### src/rtl/sram_mem_controller.sv
// ============================================================================
// Module   : sram_mem_controller
// Purpose  : Splits 32-bit MEM-stage loads/stores into two timed 16-bit
//            asynchronous SRAM accesses (low half first), stalling via ready.
// Revision : 1.0 - initial release
// ============================================================================
`default_nettype none

module sram_mem_controller #(
   parameter int unsigned ADDR_OFFSET = 1024,
   parameter int unsigned WAIT_CYCLES = 5,
   parameter int unsigned SRAM_AW     = 18
) (
   input  logic               clk,
   input  logic               rst,
   input  logic               rd_en,
   input  logic               wr_en,
   input  logic [31:0]        address,
   input  logic [31:0]        write_data,
   output logic [31:0]        read_data,
   output logic               ready,
   output logic [SRAM_AW-1:0] sram_addr,
   output logic [15:0]        sram_dq_out,
   output logic               sram_dq_oe,
   input  logic [15:0]        sram_dq_in,
   output logic               sram_we_n
);

   localparam logic [1:0]  C_IDLE   = 2'd0;
   localparam logic [1:0]  C_LO     = 2'd1;
   localparam logic [1:0]  C_HI     = 2'd2;
   localparam logic [1:0]  C_DONE   = 2'd3;
   localparam logic [31:0] C_OFFSET = 32'(ADDR_OFFSET);
   localparam logic [3:0]  C_LAST   = 4'(WAIT_CYCLES - 1);

   if ((WAIT_CYCLES < 2) || (WAIT_CYCLES > 15)) begin : g_bad_wait_cycles
      $error("sram_mem_controller: WAIT_CYCLES must be in 2..15");
   end

   logic [1:0]         state_q,       state_d;
   logic [3:0]         cnt_q,         cnt_d;
   logic               is_wr_q,       is_wr_d;
   logic [31:0]        read_data_q,   read_data_d;
   logic [SRAM_AW-1:0] sram_addr_q,   sram_addr_d;
   logic [15:0]        sram_dq_out_q, sram_dq_out_d;
   logic               sram_dq_oe_q,  sram_dq_oe_d;
   logic               sram_we_n_q,   sram_we_n_d;

   logic [31:0]        offset_w;
   logic [31:0]        twice_word_w;
   logic [SRAM_AW-1:0] lo_addr_w;
   logic [SRAM_AW-1:0] hi_addr_w;
   logic [3:0]         cnt_inc_w;
   logic               last_w;
   logic               unused_addr_bits;

   // Half-word address 2w, where w is the 32-bit word index above the offset.
   assign offset_w     = address - C_OFFSET;
   assign twice_word_w = {1'b0, offset_w[31:2], 1'b0};
   assign lo_addr_w    = twice_word_w[SRAM_AW-1:0];
   assign hi_addr_w    = {sram_addr_q[SRAM_AW-1:1], 1'b1};
   assign unused_addr_bits = ^{offset_w[1:0], twice_word_w};

   assign cnt_inc_w = cnt_q + 4'd1;
   assign last_w    = (cnt_q == C_LAST);

   assign ready = ((state_q == C_IDLE) && !rd_en && !wr_en) || (state_q == C_DONE);

   always_comb begin
      state_d       = state_q;
      cnt_d         = cnt_q;
      is_wr_d       = is_wr_q;
      read_data_d   = read_data_q;
      sram_addr_d   = sram_addr_q;
      sram_dq_out_d = sram_dq_out_q;
      sram_dq_oe_d  = sram_dq_oe_q;
      sram_we_n_d   = sram_we_n_q;

      case (state_q)
         C_IDLE: begin
            if (wr_en || rd_en) begin
               state_d     = C_LO;
               cnt_d       = 4'd0;
               is_wr_d     = wr_en;
               sram_addr_d = lo_addr_w;
               if (wr_en) begin
                  sram_dq_out_d = write_data[15:0];
                  sram_dq_oe_d  = 1'b1;
                  sram_we_n_d   = 1'b0;
               end else begin
                  sram_dq_oe_d  = 1'b0;
                  sram_we_n_d   = 1'b1;
               end
            end
         end

         C_LO: begin
            if (last_w) begin
               state_d     = C_HI;
               cnt_d       = 4'd0;
               sram_addr_d = hi_addr_w;
               if (is_wr_q) begin
                  sram_dq_out_d = write_data[31:16];
                  sram_we_n_d   = 1'b0;
               end else begin
                  read_data_d[15:0] = sram_dq_in;
                  sram_we_n_d       = 1'b1;
               end
            end else begin
               // Strobe is registered, so it is released one cycle early to
               // leave the final cycle of each half with we_n high.
               cnt_d       = cnt_inc_w;
               sram_we_n_d = !(is_wr_q && (cnt_inc_w != C_LAST));
            end
         end

         C_HI: begin
            if (last_w) begin
               state_d      = C_DONE;
               cnt_d        = 4'd0;
               sram_dq_oe_d = 1'b0;
               sram_we_n_d  = 1'b1;
               if (!is_wr_q) begin
                  read_data_d[31:16] = sram_dq_in;
               end
            end else begin
               cnt_d       = cnt_inc_w;
               sram_we_n_d = !(is_wr_q && (cnt_inc_w != C_LAST));
            end
         end

         default: begin
            state_d = C_IDLE;
         end
      endcase
   end

   always_ff @(posedge clk) begin
      if (rst) begin
         state_q       <= C_IDLE;
         cnt_q         <= 4'd0;
         is_wr_q       <= 1'b0;
         read_data_q   <= 32'd0;
         sram_addr_q   <= '0;
         sram_dq_out_q <= 16'd0;
         sram_dq_oe_q  <= 1'b0;
         sram_we_n_q   <= 1'b1;
      end else begin
         state_q       <= state_d;
         cnt_q         <= cnt_d;
         is_wr_q       <= is_wr_d;
         read_data_q   <= read_data_d;
         sram_addr_q   <= sram_addr_d;
         sram_dq_out_q <= sram_dq_out_d;
         sram_dq_oe_q  <= sram_dq_oe_d;
         sram_we_n_q   <= sram_we_n_d;
      end
   end

   assign read_data   = read_data_q;
   assign sram_addr   = sram_addr_q;
   assign sram_dq_out = sram_dq_out_q;
   assign sram_dq_oe  = sram_dq_oe_q;
   assign sram_we_n   = sram_we_n_q;

endmodule

`default_nettype wire

### config.mk
export PLATFORM = ihp-sg13g2
export DESIGN_NAME = sram_mem_controller
export DESIGN_NICKNAME = d
export VERILOG_FILES = /design/src/rtl/sram_mem_controller.sv
export SDC_FILE = /design/constraint.sdc
export NUM_CORES = 1
export LEC_CHECK = 0
export BUFFER_PORTS_ARGS = -buffer_cell sg13g2_buf_2
export CAP_MARGIN = 40
export CORE_UTILIZATION = 40
export DETAILED_ROUTE_END_ITERATION = 6
export PLACE_DENSITY_LB_ADDON = 0.15
export SETUP_SLACK_MARGIN = 0.15
export SYNTH_ARGS = -nofsm -noshare
export SYNTH_HDL_FRONTEND = slang
export SYNTH_SLANG_ARGS = --single-unit
### constraint.sdc
create_clock -name clk -period 1.5 [get_ports clk]
set_clock_uncertainty 0.05 [all_clocks]
set_input_delay 0.15 -clock clk [delete_from_list [all_inputs] [get_ports clk]]
set_output_delay 0.15 -clock clk [all_outputs]
set_load 0.1 [all_outputs]
## After elaboration in Yosys (flattened, before gate mapping)

Cells that the tools add are included.

| operators by class | value |
|---|---|
| $add $sub $neg | 2 |
| equality and inequality tests | 10 |
| multiplexer cells | 25 |
| bitwise gates (word level) | 2 |
| reduce and logical (&&, ||, !) cells | 24 |

Operator list:

| operator | number |
|---|---|
| 16-bit two-way mux | 4 |
| 18-bit case mux with 2 select lines | 1 |
| 16-bit case mux with 2 select lines | 1 |
| 19-bit by 11-bit subtractor with 19-bit output (second input constant) | 1 |
| 18-bit two-way mux | 1 |
| 3-bit AND reduction | 6 |
| 1-bit two-way mux | 9 |
| 4-bit two-way mux | 2 |
| 2-bit != test (second input constant) | 4 |
| 4-bit case mux with 2 select lines | 1 |
| 2-bit two-way mux | 3 |
| 2-bit case mux with 3 select lines | 1 |
| 2-bit AND reduction | 3 |
| 2-bit nonzero test | 3 |
| 5-bit AND reduction | 1 |
| 4-bit by 1-bit adder with 4-bit output (second input constant) | 1 |
| 2-bit == test (second input constant) | 2 |
| 4-bit by 3-bit == test with 1-bit output (second input constant) | 1 |
| 4-bit by 3-bit != test with 1-bit output (second input constant) | 1 |
| 1-bit logical AND | 3 |
| 1-bit zero test | 3 |
| 1-bit case mux with 3 select lines | 1 |
| 3-bit nonzero test | 1 |
| 2-bit by 1-bit == test with 1-bit output (second input constant) | 1 |
| other kinds (6) | 8 |

| storage, ports and cells | value |
|---|---|
| flip-flop bits (word level) | 75 |
| input port bits | 84 |
| word-level logic and storage cells | 73 |

## Depth between registers and ports, before layout

Gate-level depths: netlist of the first run.

| depth | value |
|---|---|
| depth after elaboration | 6 |
| gate-level depth with buffers | 7 |
| depth with buffers taken out | 4 |

## Worst setup path after synthesis of the first run

OpenSTA, ideal clock, no wires.

| path | value |
|---|---|
| path type | reg-to-reg |
| start | reg state_q[1] |
| end | reg sram_we_n_q, in the netlist sram_we_n |
| setup time | 117 ps |
| arrival | 1,087 ps |
| required time | 1,333 ps |
| setup slack | 246 ps |
| stages on the path, launching flop included | 5 |
| buffers on the path | 0 |
| clock period less this slack | 1,254 ps |
| path through | dfrbpq_1 nor2_1 a21o_1 a21o_1 a21o_1 |

| between the ends | value |
|---|---|
| word-level cells in the longest chain between the ends | 3 |
| elaborated cells between the ends (all ways) | 7 |

RTL lines:

| item | RTL line | source |
|---|---|---|
| start: declaration | 40 | `logic [1:0] state_q, state_d;` |
| start signal: assignment | 149 | `state_q <= state_d;` |
| 2-bit == test (tied with other cells) | 79 | `case (state_q)` |
| 3-bit nonzero test (no line) or 2-bit by 1-bit != test with 1-bit output (tied branches) | - |  |
| 2-bit AND reduction (no line) | - |  |
| end signal: assignment | 156 | `sram_we_n_q <= sram_we_n_d;` |
| end: declaration | 47 | `logic sram_we_n_q, sram_we_n_d;` |

Parallel ways exist; a longest one is shown, timed or not.
A chain may end at the register's enable or synchronous reset.

## Worst setup path in the final report of the first run

| path | value |
|---|---|
| start | in wr_en |
| end | out ready |

| between the ends | value |
|---|---|
| word-level cells in the longest chain between the ends | 3 |

RTL lines:

| item | RTL line | source |
|---|---|---|
| start: declaration | 17 | `input logic wr_en,` |
| 1-bit zero test | 67 | `assign ready = ((state_q == C_IDLE) && !rd_en && !wr_en) \|\| (state_q == C_DONE);` |
| 1-bit logical AND | 67 |  |
| 1-bit logical OR | 67 |  |
| end: declaration | 21 | `output logic ready,` |

No other way between the ends.

==> results of run 1 <==
how the worst max path moves through the flow:
stage | from | endpoint | slack [ps] | depth (start not counted)
2_1_floorplan | state_q[1] | sram_we_n | 250 | 4
3_3_place_gp | state_q[1] | sram_addr[3] | 230 | 5
3_5_place_dp | state_q[1] | sram_addr[8] | 190 | 5
4_1_cts | state_q[1] | ready | 170 | 3
5_1_grt | state_q[1] | ready | 130 | 3
6_report | wr_en | ready | 210 | 5
per-stage QoR:
step	std cells	util	setup slack, ps	instance area [um2]
2_1_floorplan	470	-	246	7380
3_3_place_gp	618	0.518	225	8670
3_5_place_dp	618	0.518	190	8670
4_1_cts	669	0.572	168	9570
5_1_grt	674	0.575	135	9620
6_report	674	0.575	209	9620
routing by layer:
| layer | up-vias | wire length (um) | global-route usage | part of all wire |
|---|---|---|---|---|
| Metal5 | - | 5 | 0 | 0.00034 |
| Metal4 | 2 | 100 | 0 | 0.0068 |
| Metal3 | 26 | 6680 | 0.120 | 0.45 |
| Metal2 | 1472 | 7970 | 0.186 | 0.54 |
| Metal1 | 1864 | - | - | - |
final cells by class:
cell class / count / area (um2)
clock buffer: 17 / 392
clock inverter: 5 / 27.2
sequential: 75 / 3670
fill: 928 / 7100
tie: 75 / 544
timing repair buffer: 209 / 2070
inverter: 2 / 10.9
multi-input combinational: 291 / 2900
cell families (layout without fill, tap and decap cells):
logic type / count (synthesis) / after routing / share of synthesized area
buffers and inverters: 29 / 233 / 0.0398
AO/OA/AOI/OAI: 89 / 89 / 0.137
other: 1 / 75 / 0.00106
multiplexers: 17 / 17 / 0.0451
flip-flops: 75 / 75 / 0.537
AND/OR/NAND/NOR: 178 / 178 / 0.225
XOR/XNOR: 7 / 7 / 0.0149
where the power goes:
group / internal [mW] / switching, mW / total, mW
clock network: 0.812 / 0.522 / 1.33
registers: 2.81 / 0.0309 / 2.84
logic: 0.238 / 0.468 / 0.706
total: 3.86 / 1.02 / 4.88
cells in the final DEF, fill, tap and decap left out, types with 19 or more instances in the layout:
cell           netlist  final
a21oi_1             52     52
dfrbpq_1            75     75
nand2_2             20     20
a21oi_2             20     20
buf_2               10    143
tiehi                1     75
buf_1               13     34
nand2_1             99     99
nor2b_1             20     19
dlygate4sd3_1        0     29
flip-flops by register name, summed over array words and instances, names as in the netlist:
signal / flops
cnt_q: 4
is_wr_q: 1
read_data: 32
sram_addr: 18
sram_dq_oe: 1
sram_dq_out: 16
sram_we_n: 1
state_q: 2
critical path, cell delays in order:
cell           delay (ps)
dlygate4sd3_1         370
buf_2                  90
nor2_1                120
a21o_2                180
buf_4                 180
repair_timing:
item / in CTS / in global routing
hold endpoints to repair: 46 / 0
resized for setup: 2 / 3
setup endpoints to repair: 1 / 39
setup buffers: 0 / 5
pin swaps: 0 / 2
hold buffers: 29 / 0
==> metrics.cfg, run 1 <==
[outcome]
violations = fanout limit
status = finished, violations left

[layout]
syn2layout_area_growth_pct = 40.5
drive_gt1_frac = 0.312
fin_nets = 755
antenna_cells = 0

[global_route]
grt_pass1_vias = 3649
grtUsageTotal = 0.0747
antenna_found_initial = 0
grt_max_degree = 17
grt_pass1_wl_um = 23700
grt_overflow = 0

[sta]
finalSetupTns_ps = 0
clock.fmax_mhz = 774
min_period_over_period = 0.861
whs_ps = 27.7
rsz0062_at_grt = yes
setup_viol = 0
drv_fanout = 1
hold_violations = 0
worst_pin_slew_ps = 272
slew_headroom = 0.891
maxSlewViolCount = 0
fin_crit_ps = 1290

[clocking]
clk_latency_ps = 330
cts-root-buf = buf_4
cts_tree = built
htree_num_levels = 4
cts_buffers = 17
clkTransAtPathRegs_ps = 30
clock-sinks = 75
cts_buffer_depth = 2

[critical_path]
worstReg2RegEnd = read_data[11]
rr_startpoint = cnt_q[0]
reg2reg_depth = 5
crit_fanout = 5
reg2reg_slack_ps = 250
crit_required_ps = 1300
criticalPathCategory = input pin to output pin
arrival_ps = 1090
end_kind = output pin
crit_path_start_kind = input pin

[pwr]
total_power_mw = 4.88
p_leak_nw = 503
p_per_area_nw_per_um2 = 507
irDropWorstVdd_uv = 5980

[min_path]
min_path_cells = 3
min_from = address[14]
min_to = sram_addr[13]
hp-class = input pin to flip-flop

[synth]
ys_top_cells_by_area = dfrbpq_1 54%, nand2_1 11%, a21oi_1 6.9%
synth_top_cell_by_area = dfrbpq_1
synth_ff_type = dfrbpq_1
synth_cells = 396
synth_most_common_cell = nand2_1
syn-mean-instance-area_um2 = 17.3
ys_top_cells_by_count = 99 x nand2_1, 75 x dfrbpq_1, 52 x a21oi_1
yosysWarnings = 1
synth_area_um2 = 6840
synth_top_area_share = 0.537
ys_seq_elements = 75
synth_cell_types = 33
yosysSeqAreaShare = 0.537

[routing]
first_pass_iters = 4
ant_nets = 0
drt_iter0_drc = 98
vias = 3364
routed_via_density = 4.99
drc_errors = 0
wl_per_cell_um = 21.9
totalWireLength_um = 14800

[place]
gp_congestion = 0.551
io_buffers = 137
dp_hpwl_um = 11600

[floorplan]
die_width_um = 166
start_util = 0.409
coreArea_um2 = 16700
dieArea_um2 = 27500
rows = 34
tap_cells = 0
num_io_pins = 153
die_y_um = 166

[run]
cap_viol_max_count = 0

Note: power is estimated with default switching activity, not from simulation.
==> inputs of run 2 (changes only) <==
--- a/config.mk
+++ b/config.mk
@@ -5,10 +5,10 @@
 export SDC_FILE = /design/constraint.sdc
 export NUM_CORES = 1
 export LEC_CHECK = 0
-export BUFFER_PORTS_ARGS = -buffer_cell sg13g2_buf_2
 export CAP_MARGIN = 40
 export CORE_UTILIZATION = 40
 export DETAILED_ROUTE_END_ITERATION = 6
+export DONT_BUFFER_PORTS = 1
 export PLACE_DENSITY_LB_ADDON = 0.15
 export SETUP_SLACK_MARGIN = 0.15
 export SYNTH_ARGS = -nofsm -noshare
==> metrics.cfg, run 2 (same netlist as run 1, synthesis figures left out) <==
[global_route]
antenna_found_initial = 0
grt_pass1_wl_um = 23200
grt_overflow = 0
grt_pass1_vias = 3451
grtUsageTotal = 0.0730
grt_max_degree = 85

[sta]
maxSlewViolCount = 0
slew_headroom = 0.824
hold_violations = 0
finalSetupTns_ps = 0
fin_crit_ps = 1300
setup_viol = 0
drv_fanout = 2
rsz0062_at_grt = no
min_period_over_period = 0.867
worst_pin_slew_ps = 442
clock.fmax_mhz = 769

[pwr]
sw_frac_of_total = 0.210
comb_power_share = 0.148
pwr-share-seq = 0.576
p_leak_nw = 495
irDropWorstVdd_uv = 6520
p_per_area_nw_per_um2 = 501
switching_power_mw = 1.03
p_int_mw = 3.89
pwr-share-clk = 0.275
total_power_mw = 4.92

[layout]
final_area_um2 = 9820
syn2layout_area_growth_pct = 43.5
fin_nets = 732
antenna_cells = 0
mostFrequentLayoutCell = nand2_1
largest_reg_flops = 32
final_cell_mix = 99 x nand2_1, 90 x dlygate4sd3_1, 86 x buf_1, 75 x tiehi, 73 x dfrbpq_1
drive_gt1_frac = 0.121
fillCellCount = 899

[routing]
drt_iter0_drc = 102
wl_per_cell_um = 24.3
dr_wl_metal3_um = 6780
wl_metal2_um = 8830
routed_via_density = 5.19
drc_errors = 0
first_pass_iters = 4
ant_nets = 0
totalWireLength_um = 15800
dr_wl_metal4_um = 221
vias = 3378

[critical_path]
crit_required_ps = 1660
reg2reg_depth = 5
end_kind = flip-flop
arrival_ps = 1460
crit_fanout = 3
rr_startpoint = state_q[1]
criticalPathCategory = input pin to flip-flop
reg2reg_slack_ps = 230
crit_path_start_kind = input pin
worstReg2RegEnd = sram_we_n

[place]
placed_area_um2 = 7830
io_buffers = 0
gp_congestion = 0.556
dp_hpwl_um = 10400

[clocking]
cts-root-buf = buf_4
cts_tree = built
cts_buffer_depth = 2
clkTransAtPathRegs_ps = 30
clk_latency_ps = 330
cts_buffers = 17
htree_num_levels = 4
clock-sinks = 75

[outcome]
violations = fanout limit
status = finished, violations left

[floorplan]
coreArea_um2 = 16700
rows = 34
tap_cells = 0
die_y_um = 166
num_io_pins = 153
die_width_um = 166
dieArea_um2 = 27500
start_util = 0.409

[min_path]
min_path_cells = 3
min_from = write_data[30]
hp-class = input pin to flip-flop
min_to = sram_dq_out[14]

[run]
cap_viol_max_count = 0

## run 2: cell types whose count changed in the layout (fill, tap and decap cells not counted), moves of 2 or more
cell | previous run | this run
nand2b_2 | 1 | 3
dlygate4sd3_1 | 29 | 90
dfrbpq_1 | 75 | 73
nand2b_1 | 6 | 4
buf_1 | 34 | 86
dfrbpq_2 | 0 | 2
buf_2 | 143 | 6
## run 2: worst max path at each step
stage	from	to	slack [ps]	cells past startpoint
6_report	address[12]	sram_addr[17]	200	6
5_1_grt	address[12]	sram_addr[17]	150	6
4_1_cts	state_q[1]	ready	150	3
3_5_place_dp	state_q[1]	sram_dq_out[8]	200	7
3_3_place_gp	state_q[1]	sram_dq_out[12]	210	7
2_1_floorplan	state_q[1]	sram_we_n	250	4
## run 2: cell type report
cell class,instances,area [um2],area share
multi-input cells,291,2910,0.297
clock buffers,17,392,0.0399
tie cells,75,544,0.0554
repair buffers,186,2260,0.230
clock inverters,5,27.2,0.00277
flip-flops and latches,75,3680,0.374
inverters,2,10.9,0.00111
## run 2: repair_timing
| action | 4_1_cts | 5_1_grt |
|---|---|---|
| endpoints found under the setup margin | 1 | 17 |
| hold buffers | 60 | 31 |
| pin swaps | 0 | 1 |
| hold endpoints to repair | 74 | 62 |
| setup buffers | 0 | 1 |
| gates resized for setup | 2 | 10 |
## run 2: stage by stage
step,std cells,util,hold slack [ps],setup WS [ps]
after detailed placement,537,0.469,202,203
after floorplan,470,-,199,246
after global placement,537,0.469,200,211
final,651,0.587,5.95,200
after CTS,619,0.553,-149,150
after global routing,651,0.587,0.144,146
## run 2: critical path, cell delays in order
cell,delay [ps]
dlygate4sd3_1,390
nor4_1,230
nand2_1,110
xor2_1,120
dlygate4sd3_1,390
a21oi_1,70
## run 2: metal layers
layer / global-route usage / vias to the layer above / part of all wire
Metal5: 0 / - / 0.00013
Metal4: 0 / 2 / 0.014
Metal3: 0.114 / 54 / 0.43
Metal2: 0.186 / 1504 / 0.56
Metal1: - / 1818 / -
## run 2: power by group through the flow
| stage | Combinational [mW] | Clock, mW | Sequential, mW |
|---|---|---|---|
| 2_1_floorplan | 0.216 | 0 | 3.11 |
| 3_3_place_gp | 0.535 | 0 | 2.86 |
| 3_5_place_dp | 0.538 | 0 | 2.86 |
| 4_1_cts | 0.645 | 1.40 | 2.84 |
| 5_1_grt | 0.773 | 1.48 | 2.84 |
| 6_report | 0.730 | 1.36 | 2.84 |
==> inputs of run 3 (changes only) <==
==> constraint.sdc (replaced) <==
create_clock -name clk -period 1.5 [get_ports clk]
set_clock_uncertainty 0.05 [all_clocks]
set_input_delay 0.075 -clock clk [delete_from_list [all_inputs] [get_ports clk]]
set_output_delay 0.075 -clock clk [all_outputs]
set_load 0.1 [all_outputs]
==> metrics.cfg, run 3 (same netlist as run 1, synthesis figures left out) <==
[pwr]
total_power_mw = 4.92
irDropWorstVdd_uv = 7170
p_leak_nw = 498
p_per_area_nw_per_um2 = 504

[sta]
drv_fanout = 2
maxSlewViolCount = 0
fin_crit_ps = 1300
setup_viol = 0
hold_violations = 0
worst_pin_slew_ps = 442
finalSetupTns_ps = 0
slew_headroom = 0.824
rsz0062_at_grt = yes
min_period_over_period = 0.869
clock.fmax_mhz = 767

[layout]
antenna_cells = 0
register_area_um2 = 3670
largest_reg_flops = 32
mostFrequentLayoutCell = nand2_1
fillCellCount = 899
multiInputGateArea_um2 = 2900
drive_gt1_frac = 0.112
final_area_um2 = 9770
layout.cells.non_filler = 649
fin_nets = 730
final_cell_mix = 99 x nand2_1, 88 x dlygate4sd3_1, 86 x buf_1, 75 x dfrbpq_1, 75 x tiehi
syn2layout_area_growth_pct = 42.7

[floorplan]
coreArea_um2 = 16700
start_util = 0.409
die_width_um = 166
rows = 34
num_io_pins = 153
tap_cells = 0
die_y_um = 166
dieArea_um2 = 27500

[global_route]
grt_pass1_wl_um = 23100
grtUsageTotal = 0.0736
grt_pass1_vias = 3402
grt_max_degree = 85
antenna_found_initial = 0
grt_overflow = 0

[critical_path]
crit_required_ps = 1660
crit_chain = dlygate4sd3_1, nor4_1, nand2_1, xor2_1, dlygate4sd3_1, a21oi_1
cpMaxStageDelayCell = dlygate4sd3_1
crit_fanout = 4
slowest_delay_ps = 410
end_kind = flip-flop
reg2reg_slack_ps = 240
crit_path_start_kind = input pin
arrival_ps = 1460
crit_top_cell = dlygate4sd3_1
criticalPathCategory = input pin to flip-flop

[clocking]
clk_latency_ps = 330
cts_setup_buffers = 0
clock-sinks = 75
cts_buffers = 17
clkTransAtPathRegs_ps = 30
cts-root-buf = buf_4
cts_tree = built
htree_num_levels = 4
cts_buffer_depth = 2

[place]
dp_hpwl_um = 10500
post-place-cells = 538
gp_congestion = 0.557
placed_area_um2 = 7830
io_buffers = 0

[routing]
vias = 3334
totalWireLength_um = 15900
drc_errors = 0
drt_iter0_drc = 152
wl_per_cell_um = 24.4
routed_via_density = 5.14
first_pass_iters = 4
ant_nets = 0

[outcome]
violations = fanout limit
status = finished, violations left

[min_path]
hp-class = input pin to flip-flop

[run]
cap_viol_max_count = 0

==> run 3: worst max-delay path: cells and delay by family <==
| kind | cells | cell delay [ps] |
|---|---|---|
| compound gates | 1 | 80 |
| xor+xnor | 1 | 120 |
| simple gates | 2 | 370 |
| buf+inv | 2 | 810 |
==> run 3: metrics by stage <==
step                 util  setup slack [ps]  hold WS (ps)
finish              0.584               196          48.9
global route        0.584               140          48.4
CTS                 0.546               150          -225
detailed placement  0.468               188           122
global placement    0.468               221           125
floorplan               -               246           124
==> run 3: final cells by class <==
type / instances / share of cell area
Clock inverter: 5 / 0.00279
Clock buffer: 17 / 0.0401
Sequential cell: 75 / 0.376
Timing Repair Buffer: 184 / 0.227
Tie cell: 75 / 0.0557
Multi-Input combinational cell: 291 / 0.297
Inverter: 2 / 0.00111
==> run 3: power by group <==
group	internal (mW)	total [mW]	switching (mW)
sequential	2.81	2.84	0.0299
clock	0.813	1.36	0.546
combinational	0.261	0.726	0.465
==> run 3: path summary, 6_finish.rpt <==
| kind | start | endpoint | depth (start not counted) |
|---|---|---|---|
| max | address[12] | sram_addr[17] | 6 |
| max reg2reg | state_q[1] | sram_dq_out[6] | 7 |
| min reg2reg | sram_addr[0] | sram_addr[0] | 2 |
| min | rd_en | cnt_q[0] | 4 |
==> run 3: repair_timing <==
item                       4_1_cts  5_1_grt
resized for setup                1        7
setup endpoints to repair        1       12
hold buffers                    53       36
pin swaps                        0        0
hold endpoints to repair        75       66
==> run 3: metal layers <==
metal | wire length (um) | vias up | global-route usage
Metal3 | 6940 | 37 | 0.119
Metal1 | - | 1808 | -
Metal5 | 0 | - | 0
Metal4 | 181 | 0 | 0
Metal2 | 8740 | 1489 | 0.182
